### config.mk
export PLATFORM = ihp-sg13g2
export DESIGN_NAME = rpn_engine
export DESIGN_NICKNAME = d
export VERILOG_FILES = /design/src/rtl/rpn_pkg.sv /design/src/rtl/rpn_alu.sv /design/src/rtl/rpn_engine.sv
export SDC_FILE = /design/constraint.sdc
export NUM_CORES = 1
export LEC_CHECK = 0
export BUFFER_PORTS_ARGS = -buffer_cell sg13g2_buf_2
export CAP_MARGIN = 15
export CELL_PAD_IN_SITES_DETAIL_PLACEMENT = 0
export CELL_PAD_IN_SITES_GLOBAL_PLACEMENT = 1
export CORE_MARGIN = 35
export CORE_UTILIZATION = 45
export DETAILED_ROUTE_END_ITERATION = 12
export PLACE_DENSITY_LB_ADDON = 0.15
export SYNTH_ARGS = -nofsm -noshare
export SYNTH_HDL_FRONTEND = slang
export SYNTH_SLANG_ARGS = --single-unit
### constraint.sdc
create_clock -name clk -period 3.1 [get_ports clk]
set_input_delay 0.31 -clock clk [delete_from_list [all_inputs] [get_ports clk]]
set_output_delay 0.31 -clock clk [all_outputs]
set_load 0.01 [all_outputs]
### src/rtl/rpn_pkg.sv
// Shared types for the RPN engine: opcodes, error codes, FSM states and
// the operand-count helper used by the sequencer.
package rpn_pkg;

  typedef enum logic [3:0] {
    OP_PUSH = 4'd0,
    OP_POP  = 4'd1,
    OP_ADD  = 4'd2,
    OP_SUB  = 4'd3,
    OP_SLL  = 4'd4,
    OP_SRL  = 4'd5,
    OP_SLTU = 4'd6,
    OP_MUL  = 4'd7,
    OP_AND  = 4'd8,
    OP_OR   = 4'd9,
    OP_NOR  = 4'd10,
    OP_XOR  = 4'd11,
    OP_SWAP = 4'd12,
    OP_DUP  = 4'd13,
    OP_CLR  = 4'd14,
    OP_BAD  = 4'd15
  } op_e;

  typedef enum logic [1:0] {
    ERR_NONE  = 2'd0,
    ERR_UNDER = 2'd1,
    ERR_OVER  = 2'd2,
    ERR_BADOP = 2'd3
  } err_e;

  typedef enum logic [1:0] {
    ST_IDLE   = 2'd0,
    ST_CAPT   = 2'd1,
    ST_COMMIT = 2'd2
  } state_e;

  // Number of stack entries an opcode consumes before it can execute.
  function automatic logic [1:0] min_depth(op_e op);
    case (op)
      OP_PUSH, OP_CLR, OP_BAD: min_depth = 2'd0;
      OP_POP, OP_DUP:          min_depth = 2'd1;
      default:                 min_depth = 2'd2;
    endcase
  endfunction

  // Ops that finish in the accept cycle without visiting CAPT/COMMIT.
  function automatic logic is_stack_op(op_e op);
    is_stack_op = (op == OP_PUSH) || (op == OP_POP) ||
                  (op == OP_DUP)  || (op == OP_CLR);
  endfunction

endpackage

### src/rtl/rpn_alu.sv
// Combinational ALU: a = top of stack, b = next. Result replaces both.
module rpn_alu
  import rpn_pkg::*;
#(
  parameter int WIDTH = 16
) (
  input  logic [WIDTH-1:0] a,
  input  logic [WIDTH-1:0] b,
  input  op_e              op,
  output logic [WIDTH-1:0] y
);

  logic [2*WIDTH-1:0] prod;
  logic               shift_oob;

  // Full-width product; only the low half is kept (modulo 2^WIDTH).
  assign prod      = {{WIDTH{1'b0}}, b} * {{WIDTH{1'b0}}, a};
  // Any shift of WIDTH or more clears the value rather than wrapping the amount.
  assign shift_oob = (a >= WIDTH'(WIDTH));

  // Opcode decode; stack-only opcodes never reach here, so they yield 0.
  always_comb begin
    y = '0;
    case (op)
      OP_ADD:  y = b + a;
      OP_SUB:  y = b - a;
      OP_SLL:  y = shift_oob ? '0 : (b << a);
      OP_SRL:  y = shift_oob ? '0 : (b >> a);
      OP_SLTU: y = {{(WIDTH-1){1'b0}}, (a < b)};
      OP_MUL:  y = prod[WIDTH-1:0];
      OP_AND:  y = b & a;
      OP_OR:   y = b | a;
      OP_NOR:  y = ~(b | a);
      OP_XOR:  y = b ^ a;
      default: y = '0;
    endcase
  end

endmodule

### src/rtl/rpn_engine.sv
// RPN calculator core: command sequencer, DEPTH x WIDTH register stack and
// ALU. Stack ops retire in the accept cycle; binary ops and SWAP go through
// CAPT (latch operands) and COMMIT (write back) so the ALU sees registered
// operands and the stack update is a single atomic write.
module rpn_engine
  import rpn_pkg::*;
#(
  parameter int WIDTH = 16,
  parameter int DEPTH = 8
) (
  input  logic                     clk,
  input  logic                     rst,
  input  logic                     cmd_valid,
  output logic                     cmd_ready,
  input  op_e                      cmd_op,
  input  logic [WIDTH-1:0]         cmd_val,
  output logic [WIDTH-1:0]         top,
  output logic [WIDTH-1:0]         next,
  output logic [$clog2(DEPTH):0]   depth,
  output logic                     busy,
  output logic                     err,
  output err_e                     err_code
);

  localparam int AW = $clog2(DEPTH);
  localparam int DW = AW + 1;

  // Entry depth_q-1 is the top of stack; entries at and above depth_q are stale.
  logic [WIDTH-1:0] stack_q [DEPTH];
  logic [DW-1:0]    depth_q;
  state_e           state_q, state_d;
  op_e              op_q;
  logic [WIDTH-1:0] a_q, b_q;
  logic             err_q;
  err_e             err_code_q;

  logic [AW-1:0]    idx_top, idx_nxt, idx_new;
  logic             accept;
  err_e             chk_err;
  logic [WIDTH-1:0] alu_y;

  assign idx_top = AW'(depth_q - DW'(1));
  assign idx_nxt = AW'(depth_q - DW'(2));
  assign idx_new = AW'(depth_q);

  assign cmd_ready = (state_q == ST_IDLE);
  assign busy      = (state_q != ST_IDLE);
  assign accept    = cmd_valid && cmd_ready;

  assign top      = (depth_q != '0)      ? stack_q[idx_top] : '0;
  assign next     = (depth_q >= DW'(2))  ? stack_q[idx_nxt] : '0;
  assign depth    = depth_q;
  assign err      = err_q;
  assign err_code = err_code_q;

  rpn_alu #(.WIDTH(WIDTH)) u_alu (
    .a  (a_q),
    .b  (b_q),
    .op (op_q),
    .y  (alu_y)
  );

  // Command legality check and next-state decode.
  always_comb begin
    chk_err = ERR_NONE;
    state_d = state_q;
    if (cmd_op == OP_BAD)
      chk_err = ERR_BADOP;
    else if (depth_q < DW'(min_depth(cmd_op)))
      chk_err = ERR_UNDER;
    else if (((cmd_op == OP_PUSH) || (cmd_op == OP_DUP)) && (depth_q == DW'(DEPTH)))
      chk_err = ERR_OVER;

    case (state_q)
      ST_IDLE:   if (accept && (chk_err == ERR_NONE) && !is_stack_op(cmd_op))
                   state_d = ST_CAPT;
      ST_CAPT:   state_d = ST_COMMIT;
      ST_COMMIT: state_d = ST_IDLE;
      default:   state_d = ST_IDLE;
    endcase
  end

  // FSM state register.
  always_ff @(posedge clk) begin
    if (rst) state_q <= ST_IDLE;
    else     state_q <= state_d;
  end

  // Stack, operand and error registers; reset discards any in-flight command.
  always_ff @(posedge clk) begin
    if (rst) begin
      for (int i = 0; i < DEPTH; i++) stack_q[i] <= '0;
      depth_q    <= '0;
      op_q       <= OP_PUSH;
      a_q        <= '0;
      b_q        <= '0;
      err_q      <= 1'b0;
      err_code_q <= ERR_NONE;
    end else begin
      case (state_q)
        ST_IDLE: begin
          if (accept) begin
            if (chk_err != ERR_NONE) begin
              err_q      <= 1'b1;
              err_code_q <= chk_err;
            end else begin
              op_q <= cmd_op;
              case (cmd_op)
                OP_PUSH: begin
                  stack_q[idx_new] <= cmd_val;
                  depth_q          <= depth_q + DW'(1);
                end
                OP_DUP: begin
                  stack_q[idx_new] <= stack_q[idx_top];
                  depth_q          <= depth_q + DW'(1);
                end
                OP_POP: depth_q <= depth_q - DW'(1);
                OP_CLR: begin
                  depth_q    <= '0;
                  err_q      <= 1'b0;
                  err_code_q <= ERR_NONE;
                end
                default: ;
              endcase
            end
          end
        end
        ST_CAPT: begin
          a_q <= stack_q[idx_top];
          b_q <= stack_q[idx_nxt];
        end
        ST_COMMIT: begin
          if (op_q == OP_SWAP) begin
            stack_q[idx_top] <= b_q;
            stack_q[idx_nxt] <= a_q;
          end else begin
            stack_q[idx_nxt] <= alu_y;
            depth_q          <= depth_q - DW'(1);
          end
        end
        default: ;
      endcase
    end
  end

endmodule

* After elaboration in Yosys (flattened, before gate mapping) *
Memory sizes are Yosys's and may differ from the RTL's.
Cells that the tools add are included.

operators by class
  add/subtract/negate cells = 5
  multiply operators = 1
  magnitude comparators = 4
  eq/ne operators = 23
  shift-type cells = 2
  mux-type cells = 54
  bitwise operators = 7
  reduce and logical (&&, ||, !) cells = 26

operators by type and width
  kind                                                                                  number
  16-bit case mux with 10 select lines                                                  1
  16-bit two-way mux                                                                    9
  16-bit OR reduction                                                                   3
  4-bit equality test, second input constant                                            9
  1-bit two-way mux                                                                     27
  16-bit adder                                                                          1
  16-bit AND                                                                            1
  4-bit by 3-bit equality test with 1-bit output, second input constant                 4
  16-bit by 5-bit greater-or-equal comparator with 1-bit output, second input constant  1
  16-bit < comparator                                                                   1
  16-bit by 16-bit multiplier with 16-bit output                                        1
  16-bit NOT                                                                            1
  16-bit OR                                                                             1
  16-bit by 16-bit left shift with 16-bit output                                        1
  16-bit by 16-bit right shift with 16-bit output                                       1
  16-bit subtractor                                                                     1
  16-bit XOR                                                                            1
  2-bit two-way mux                                                                     7
  4-bit two-way mux                                                                     3
  4-bit case mux with 3 select lines                                                    1
  3-bit two-way mux                                                                     3
  4-bit by 2-bit equality test with 1-bit output, second input constant                 2
  2-bit case mux with 2 select lines                                                    2
  4-bit case mux with 2 select lines                                                    1
  other kinds (24)                                                                      39

word-level totals
  bits in registers = 45
  memory bits (writable) = 128
  bits of input ports = 23
  output and inout bits = 41
  logic and storage cells = 130
  memories = 1

memories
  name     words  width  rd ports  clocked after memory_dff  wr ports  RTL line          source
  stack_q  8      16     2         0                         8         rpn_engine.sv:29  logic [WIDTH-1:0] stack_q [DEPTH];

* Depth between registers and ports, before layout *
Gate-level depths: netlist of run 1.

  depth in word-level cells = 17
  mapped depth = 29
  depth with buffers taken out = 20

* Modules after synthesis *
A second synthesis of run 1 with hierarchy kept.

unflattened totals
  cells, all modules = 2,810
  area, all modules = 35,978.8 um2

modules (own cells, without submodules)
  module      instances  cells an instance  area an instance (um2)  sequential area each (um2)
  rpn_engine  1          1,224              19,590.6                8,475.1
  rpn_alu     1          1,586              16,388.2                0.0

* Worst setup path after synthesis of run 1 *
No wires, ideal clock.

  path kind = register -> register
  from = register a_q[1], read port of stack_q
  to = memory stack_q[4][15]
  setup time = 0.124 ns
  data arrival time = 3.029 ns
  data required time = 2.976 ns
  setup slack = -0.053 ns
  cell stages (with the launch flop) = 27
  path buffers = 6
  period minus slack after synthesis = 3.153 ns
  cells stage by stage = dfrbpq_1 buf_16 nand2_1 xnor2_1 xnor2_1 xor2_1 xnor2_1 mux2_1 buf_4 or2_1 a221oi_1 or3_1 buf_2 nand3_1 and3_1 buf_4 o21ai_1 a21o_1 a21o_2 buf_8 a21oi_2 nor3_2 a21oi_2 or2_1 a221oi_1 buf_8 o21ai_1

RTL lines
  item         RTL line          source
  from (decl)  rpn_engine.sv:33  logic [WIDTH-1:0] a_q, b_q;
  to (decl)    rpn_engine.sv:29

==> results of run 1 <==
-- layer usage --
layer	GRT usage (%)	routed length, um	vias up
Metal1	-	-	11000
Metal2	28.4	53500	10700
Metal3	15.9	43200	1228
Metal4	0.627	9190	20
Metal5	0.00833	163	-
-- power by group --
part / switching [W] / total, W / internal, W
Clock: 0.000941 / 0.00325 / 0.00231
Combinational: 0.000143 / 0.000198 / 0.0000544
Sequential: 0.00000334 / 0.00304 / 0.00304
Total: 0.00109 / 0.00649 / 0.00540
-- stage by stage --
stage	area, um2	worst slack, ns	std cells	total power [W]
floorplan	36700	-0.0244	3002	0.00319
global placement	39000	-0.169	3342	0.00325
detailed placement	39000	-0.289	3342	0.00325
CTS	42100	-0.197	3473	0.00647
global route	42400	-0.449	3492	0.00661
finish	42400	-0.283	3492	0.00649
-- final timing paths --
kind,startpoint,end,slack [ns]
max,a_q[1]$_SDFFE_PP0P_,stack_q[5][15]$_DFFE_PP_,-0.28
min,cmd_op[1],op_q[1]$_SDFFE_PP0P_,0.27
max reg2reg,a_q[1]$_SDFFE_PP0P_,stack_q[5][15]$_DFFE_PP_,-0.28
min reg2reg,stack_q[3][2]$_DFFE_PP_,stack_q[3][2]$_DFFE_PP_,0.30
-- worst register-to-register path, delay by kind of cell, from the launching register on --
family / cells / stage delay (ns)
buffers and inverters: 17 / 1.49
AO/OA/AOI/OAI: 7 / 0.76
AND/OR/NAND/NOR: 6 / 0.50
flip-flops: 1 / 0.29
XOR/XNOR: 2 / 0.23
-- cell usage after synthesis, types with 74 or more instances --
| cell type | number | share of area (%) |
|---|---|---|
| a21oi_1 | 215 | 5.5 |
| nand2_1 | 332 | 6.8 |
| nor2b_1 | 74 | 1.9 |
| nor2_1 | 242 | 5.0 |
| o21ai_1 | 341 | 8.7 |
| a221oi_1 | 75 | 3.1 |
| mux2_1 | 87 | 4.5 |
| xnor2_1 | 170 | 7.0 |
| dfrbpq_1 | 173 | 24 |
| buf_1 | 299 | 6.1 |
| a22oi_1 | 188 | 5.8 |
-- cells by family after synthesis --
group,share of synthesized area (%)
mux,7.36
simple gates,23.2
flops,23.9
other cells,0.0205
xor+xnor,9.84
buf+inv,10.6
compound gates,25.0
-- cell type report --
type                    count  area [um2]  share of cell area, %
flip-flops and latches    173        8500                   20.0
tie cells                 173        1260                   2.96
inverters                  71         394                  0.928
clock inverters            13        70.8                  0.167
clock buffers              51        2240                   5.27
multi-input cells        2223       23400                   55.0
repair buffers            788        6620                   15.6
-- timing repair --
item,CTS,global route
endpoints found under the setup margin,57,73
gates resized for setup,54,49
setup buffers,67,28
pin swaps,64,81
hold buffers,0,0
-- state kept, by name (all words and copies together) (netlist names) --
| register | cells |
|---|---|
| stack_q | 128 |
| state_q | 2 |
| b_q | 16 |
| depth | 4 |
| a_q | 16 |
| err | 1 |
| err_code | 2 |
| op_q | 4 |
==> results.toml, run 1 <==
[outcome]
status = "finished, violations left"
violations = "max-fanout violations, negative setup slack"

[timing]
drv_fanout = 1
timing.slew.headroom_pct = 69.6
setup_viol = 56
rsz0062_at_grt = "yes"
setup_slack_ns = -0.283
min_period_ns = 3.38
finClkSkew_ns = 0.0243
worst_pin_slew_ns = 0.762
hold_slack_ns = 0.271
max_freq_mhz = 296
fin_setup_tns_ns = -8.56
hold_viol = 0
min_period_over_period_pct = 109
finalMaxSlewViolations = 0

[layout]
final_util_pct = 54.9
area_growth_pct = 19.8
fin_nets = 3502
layout_common_cells = "buf_1, o21ai_1, nand2_1"
nFillCells = 4623
layout_commonest_cell = "buf_1"
drive_gt1_share_pct = 8.99
diodes = 0

[power]
cellLeakagePower_nw = 2380
pwr_density_cell_nw_per_um2 = 153
vdd_drop_max_mv = 6.38

[routing]
initialDrtViolationCount = 1962
totalWireLength_um = 106000
drtAntennaViolNets = 0
wire_per_inst_um = 30.4
vias_per_cell = 6.58
vias = 23000
drc_errors = 0
dr.pass1.iters = 5

[die]
dieArea_um2 = 123000
pin_count = 64
die_h_um = 351
start_util_pct = 45.8
die_x_um = 351
core-area_um2 = 77400
row_count = 73
nWellTaps = 0

[cts]
cts_tree = "done"
clk-insertion-delay-late_ns = 0.31
cts_buffers = 49
cts_max_level = 5
cts_root_buf = "buf_16"
cts_buffer_depth = 3
clock-sinks = 173
clk_pin_slew_ns = 0.03

[place]
place_hpwl_um = 85800
gp_congestion = 0.535
numPortBuffers = 63

[global_routing]
grt_pass1_wl_um = 156000
grt_max_degree = 17
grt_usage_pct = 10.9
grt.overflow.total = 0
grt_pass1_vias = 21400
antenna_found_initial = 0

[worst_setup_path]
critPathBufInv = 17
reg2regPathDepth = 32
crit_top_cell = "buf_1"
endpoint_kind = "flip-flop"
crit_family = "buffers and inverters"
crit_cells = 32
arrival_ns = 3.55
cp_slowest_cell = "dfrbpq_2"
cp.required_ns = 3.27
cp-start-kind = "flip-flop"
path_class = "reg -> reg"
cpPeakStageDelay_ns = 0.29
crit_fanout = 8

[yosys]
synth_flop_cell = "dfrbpq_1"
yosysWarnings = 1
synth_cells = 2830
avgSynthCellArea_um2 = 12.5
ys_ff_latch = 173
syn_area_um2 = 35400
seq_area_frac_synth_pct = 23.9
yosysUniqueCellTypes = 38

[worst_hold_path]
hold-path-cell-count = 3
hold_class = "in -> reg"

[run]
maxCapViolCount = 0
Power figures use the tool's default switching activity.
==> run 2, diff against run 1 <==
--- a/config.mk
+++ b/config.mk
@@ -5,12 +5,14 @@
 export SDC_FILE = /design/constraint.sdc
 export NUM_CORES = 1
 export LEC_CHECK = 0
+export ABC_AREA = 1
 export BUFFER_PORTS_ARGS = -buffer_cell sg13g2_buf_2
 export CAP_MARGIN = 15
 export CELL_PAD_IN_SITES_DETAIL_PLACEMENT = 0
 export CELL_PAD_IN_SITES_GLOBAL_PLACEMENT = 1
+export CORE_ASPECT_RATIO = 2
 export CORE_MARGIN = 35
-export CORE_UTILIZATION = 45
+export CORE_UTILIZATION = 44
 export DETAILED_ROUTE_END_ITERATION = 12
 export PLACE_DENSITY_LB_ADDON = 0.15
 export SYNTH_ARGS = -nofsm -noshare
==> run 2 against run 1 <==
The flow still finishes with violations (max-fanout violations, negative setup slack). Worst setup slack improved by 0.027 ns. Register-to-register slack improved by 0.03 ns. First-iteration DRC count increased by 18%. Non-clock buffer count decreased by 81. Fmax increased by 0.82%. Largest power group unchanged. Highest routed layer unchanged.
==> results.toml, run 2 <==
[worst_setup_path]
cpPeakStageDelay_ns = 0.20
crit_family = "simple AND/OR/NAND/NOR gates"
cp_slowest_cell = "dfrbpq_1"
critPathBufInv = 8
reg2regPathDepth = 30
reg2reg_setup_slack_ns = -0.26
timing.rr.start = "a_q[6]$_SDFFE_PP0P_"
cp.required_ns = 3.27
arrival_ns = 3.53
crit_cells = 30
crit_fanout = 8
path_class = "reg -> reg"
r2r-end = "stack_q[3][15]$_DFFE_PP_"
cp-start-kind = "flip-flop"
endpoint_kind = "flip-flop"

[power]
power.total_w = 0.00761
pwr_density_cell_nw_per_um2 = 188
cellLeakagePower_nw = 2310
vdd_drop_max_mv = 5.75

[worst_hold_path]
hold-path-cell-count = 2
min-delay-start = "rst"
hold_class = "in -> reg"
holdPathEnd = "err$_SDFFE_PP0P_"

[layout]
drive_gt1_share_pct = 10.4
largest_reg_flops = 128
layout_commonest_cell = "nand2_1"
layout_common_cells = "nand2_1, buf_1, inv_1"
multi_input_area_um2 = 21100
reg.largest.list = "stack_q: 128 flops, a_q: 16 flops, b_q: 16 flops"
area_growth_pct = 21.4
regMostFlops = "stack_q"
nFillCells = 4685
register_area_um2 = 8490
fin_nets = 3684
final_area_um2 = 40500
diodes = 0

[die]
pin_count = 64
row_count = 102
dieArea_um2 = 122000
start_util_pct = 44.5
die_x_um = 265
core-area_um2 = 75000
nWellTaps = 0
die_h_um = 459

[timing]
min_period_over_period_pct = 108
hold_viol = 0
min_period_ns = 3.36
setup_viol = 39
finalMaxSlewViolations = 0
worst_pin_slew_ns = 0.717
finClkSkew_ns = 0.0148
max_freq_mhz = 298
setup_slack_ns = -0.256
rsz0062_at_grt = "yes"
timing.slew.headroom_pct = 71.4
drv_fanout = 1

[yosys]
synthTopCellsByArea = "dfrbpq_1, nand2_1, nand3_1, a21oi_1, o21ai_1"
synth_flop_cell = "dfrbpq_1"
synth_comb_area_leader = "simple AND/OR/NAND/NOR gates"
synth_cells = 2973
syn_area_um2 = 33400
avgSynthCellArea_um2 = 11.2
synth-xor-area-share_pct = 7.61
yosysUniqueCellTypes = 35
yosysMostFrequentCell = "nand2_1"
synth_mux_area_share_pct = 0.326
seq_area_frac_synth_pct = 25.4
synth_compound_area_share_pct = 17.6
synth-simple-area-share_pct = 36.9
netlist_top_cells_count = "nand2_1, inv_1, nand3_1"
yosysWarnings = 1
ys_ff_latch = 173
synth_top_cell_by_area = "dfrbpq_1"
yosysTopAreaCellShare_pct = 25.4

[cts]
clock-sinks = 173
cts_root_buf = "buf_16"
cts_buffers = 49
clk_pin_slew_ns = 0.02
clk-insertion-delay-late_ns = 0.30
cts_max_level = 5
cts_tree = "done"
cts_buffer_depth = 3

[global_routing]
grt.overflow.total = 0
antenna_found_initial = 0
grt_usage_pct = 11.9
grt_pass1_wl_um = 161000
grt_max_degree = 17
grt_pass1_vias = 20700

[place]
numPortBuffers = 63
place_hpwl_um = 93900
gp_congestion = 0.602
placedInstanceArea_um2 = 37100

[routing]
totalWireLength_um = 112000
initialDrtViolationCount = 2316
vias_per_cell = 6.37
drtAntennaViolNets = 0
drc_errors = 0
dr.pass1.iters = 5
wire_per_inst_um = 30.6
vias = 23400

[outcome]
violations = "max-fanout violations, negative setup slack"
status = "finished, violations left"

[run]
maxCapViolCount = 0
==> run 2: changes by cell type after synthesis, moves of 28 or more <==
cell | previous run | this run
xnor2_1 | 170 | 116
nor3_1 | 60 | 31
a221oi_1 | 75 | 27
and2_1 | 65 | 30
inv_1 | 70 | 259
buf_1 | 299 | 177
a21o_1 | 39 | 11
nand2_1 | 332 | 714
nand3_1 | 42 | 258
mux2_1 | 87 | 6
a22oi_1 | 188 | 133
o21ai_1 | 341 | 196
nand2_2 | 17 | 80
or2_1 | 56 | 4
==> run 2: metrics by stage <==
step           cells  TNS (ns)  util, %  hold WS [ns]  setup slack, ns
6_report        3672     -5.79     54.1         0.216           -0.256
4_1_cts         3642     -3.51     53.5         0.170           -0.152
3_5_place_dp    3520    -13.35     49.5         0.295           -0.448
2_1_floorplan   3145         0        -         0.277            0.315
5_1_grt         3672    -18.08     54.1         0.150           -0.456
3_3_place_gp    3520     -8.95     49.5         0.293           -0.341
==> run 2: logic make-up after synthesis <==
family,Yosys count
flops,173
compound gates,596
simple gates,1512
mux,6
buf+inv,510
xor+xnor,175
other cells,1
==> run 2: report_power, final <==
group | internal, W | total [W] | switching, W
clock | 0.00230 | 0.00323 | 0.000926
sequential | 0.00309 | 0.00313 | 0.0000385
combinational | 0.000396 | 0.00125 | 0.000856
total | 0.00579 | 0.00761 | 0.00182
==> run 2: worst max-delay path by stage <==
stage,endpoint,start
final,stack_q[3][15]$_DFFE_PP_,a_q[6]$_SDFFE_PP0P_
after global routing,stack_q[0][15]$_DFFE_PP_,b_q[4]$_SDFFE_PP0P_
after CTS,stack_q[6][13]$_DFFE_PP_,b_q[4]$_SDFFE_PP0P_
after detailed placement,stack_q[3][15]$_DFFE_PP_,b_q[4]$_SDFFE_PP0P_
after global placement,stack_q[0][15]$_DFFE_PP_,b_q[4]$_SDFFE_PP0P_
after floorplan,stack_q[1][14]$_DFFE_PP_,a_q[5]$_SDFFE_PP0P_
==> run 2: layout make-up <==
cell class | count | area share (%)
Clock buffer | 49 | 5.48
Multi-Input combinational cell | 2289 | 52.2
Sequential cell | 173 | 21.0
Tie cell | 173 | 3.10
Inverter | 268 | 3.65
Timing Repair Buffer | 707 | 14.5
Clock inverter | 13 | 0.175
==> run 2: what timing repair did <==
action                                  CTS  global route
resized for setup                        59            57
gates cloned                              0             0
setup buffers                            62            33
pin swaps                                54            67
hold buffers                              0             0
endpoints found under the setup margin   56            73
==> run 2: layer usage <==
layer / vias up / routed length (um) / track usage, %
Metal1: 11100 / - / -
Metal2: 10600 / 57500 / 33.0
Metal3: 1674 / 36200 / 13.6
Metal4: 23 / 18500 / 3.42
Metal5: - / 60 / 0
==> run 3, diff against run 2 <==
--- a/config.mk
+++ b/config.mk
@@ -11,10 +11,10 @@
 export CELL_PAD_IN_SITES_DETAIL_PLACEMENT = 0
 export CELL_PAD_IN_SITES_GLOBAL_PLACEMENT = 1
 export CORE_ASPECT_RATIO = 2
-export CORE_MARGIN = 35
 export CORE_UTILIZATION = 44
 export DETAILED_ROUTE_END_ITERATION = 12
 export PLACE_DENSITY_LB_ADDON = 0.15
+export RECOVER_POWER = 50
 export SYNTH_ARGS = -nofsm -noshare
 export SYNTH_HDL_FRONTEND = slang
 export SYNTH_SLANG_ARGS = --single-unit
==> run 3 against run 2 <==
The flow still finishes with violations (max-fanout violations, negative setup slack). Flip-flop and latch count did not move. Sequential power about the same. Non-clock buffer count up 5. Global-route usage rose by 3.0 points. Clock power barely moved. Design area increased by 0.65%. Clock skew decreased by 0.0066 ns. Routed wire length increased by 0.16%. Worst setup slack better by 0.080 ns. Largest cell class unchanged.
==> results.toml, run 3 (same netlist as run 2, synthesis figures left out) <==
[outcome]
status = "finished, violations left"
violations = "max-fanout violations, negative setup slack"

[cts]
clock-sinks = 173
cts_tree = "done"
cts_max_level = 5
cts_root_buf = "buf_16"
cts_buffers = 49
cts_buffer_depth = 3
clk_pin_slew_ns = 0.03
clk-insertion-delay-late_ns = 0.30

[layout]
nFillCells = 4713
regMostFlops = "stack_q"
layout_common_cells = "nand2_1, buf_1, inv_1"
drive_gt1_share_pct = 10.5
reg.largest.list = "stack_q: 128 flops, a_q: 16 flops, b_q: 16 flops"
fin_nets = 3689
fin_cells = 3677
diodes = 0
largest_reg_flops = 128
layout_commonest_cell = "nand2_1"
area_growth_pct = 22.2

[routing]
dr.max_layer_used = "Metal5"
metal4_length_um = 18500
vias_per_cell = 6.46
drc_errors = 0
initialDrtViolationCount = 2564
wire_per_inst_um = 30.6
dr.pass1.iters = 5
metal3_length_um = 36300
metal2_length_um = 57500
drtAntennaViolNets = 0
totalWireLength_um = 112000
vias = 23700

[power]
cellLeakagePower_nw = 2280
vdd_drop_max_mv = 9.44
pwr_density_cell_nw_per_um2 = 187

[worst_setup_path]
cp.required_ns = 3.27
endpoint_kind = "flip-flop"
crit_family = "simple AND/OR/NAND/NOR gates"
path_class = "reg -> reg"
crit_fanout = 6
cpPeakStageDelay_ns = 0.25
critPathBufInv = 5
arrival_ns = 3.44
crit_top_cell = "nand2_2"
cp_slowest_cell = "dfrbpq_2"
reg2reg_setup_slack_ns = -0.18
cp-start-kind = "flip-flop"

[global_routing]
grt_max_degree = 17
grt_usage_pct = 14.9
antenna_found_initial = 0
grt_pass1_wl_um = 160000
grt_pass1_vias = 20700
grt.overflow.total = 0

[die]
die_h_um = 424
row_count = 102
core-area_um2 = 75000
pin_count = 64
nWellTaps = 0
die_x_um = 230
dieArea_um2 = 97500
start_util_pct = 44.5

[place]
dp.cells = 3518
numPortBuffers = 63
gp_congestion = 0.657
place_hpwl_um = 93300

[timing]
finClkSkew_ns = 0.00824
drv_fanout = 1
finalMaxSlewViolations = 0
hold_slack_ns = 0.215
setup_viol = 32
hold_viol = 0
timing.slew.headroom_pct = 75.1
worst_pin_slew_ns = 0.623
max_freq_mhz = 305
rsz0062_at_grt = "yes"
min_period_over_period_pct = 106
setup_slack_ns = -0.175
min_period_ns = 3.28

[worst_hold_path]
hold_class = "in -> reg"

[run]
maxCapViolCount = 0
[run 3: changes by cell type in the layout (fill, tap and decap cells not counted), moves of 6 or more]
cell	change
nand2_1	-22
buf_1	+24
buf_2	-29
buf_8	+6
nand2_2	+22
[run 3: final cells by class]
| cell class | count | area [um2] | area share (%) |
|---|---|---|---|
| clock buffers | 49 | 2220 | 5.45 |
| clock inverters | 13 | 70.8 | 0.173 |
| inverters | 268 | 1480 | 3.62 |
| multi-input cells | 2289 | 21200 | 52.1 |
| flip-flops and latches | 173 | 8500 | 20.8 |
| tie cells | 173 | 1260 | 3.08 |
| repair buffers | 712 | 6030 | 14.8 |
[run 3: metrics by stage]
step | utilization [%] | TNS, ns | setup WS (ns) | area (um2) | power, W
2_1_floorplan | - | 0 | 0.315 | 34600 | 0.00385
5_1_grt | 54.4 | -15.64 | -0.424 | 40800 | 0.00784
4_1_cts | 53.1 | -2.13 | -0.127 | 39800 | 0.00756
3_3_place_gp | 49.5 | -4.33 | -0.200 | 37100 | 0.00431
3_5_place_dp | 49.5 | -6.61 | -0.280 | 37100 | 0.00432
6_report | 54.4 | -4.19 | -0.175 | 40800 | 0.00764
[run 3: metal layers]
layer / track usage, % / vias up
Metal1: - / 11100
Metal2: 41.6 / 10900
Metal3: 16.8 / 1803
Metal4: 3.77 / 27
Metal5: 0 / -
[run 3: repair_timing]
action,4_1_cts,5_1_grt
pin swaps,31,122
setup endpoints to repair,53,88
resized for setup,28,131
setup buffers,34,66
hold buffers,0,0
[run 3: worst paths after layout]
kind,start,endpoint,cells after the start
hold reg to reg,err$_SDFFE_PP0P_,err$_SDFFE_PP0P_,2
hold / removal,rst,err$_SDFFE_PP0P_,2
setup reg to reg,b_q[3]$_SDFFE_PP0P_,stack_q[1][13]$_DFFE_PP_,28
setup / recovery,b_q[3]$_SDFFE_PP0P_,stack_q[1][13]$_DFFE_PP_,28
[run 3: where the power goes]
part,internal (W),switching (W)
registers,0.00309,0.0000409
clock network,0.00230,0.000931
logic,0.000403,0.000866
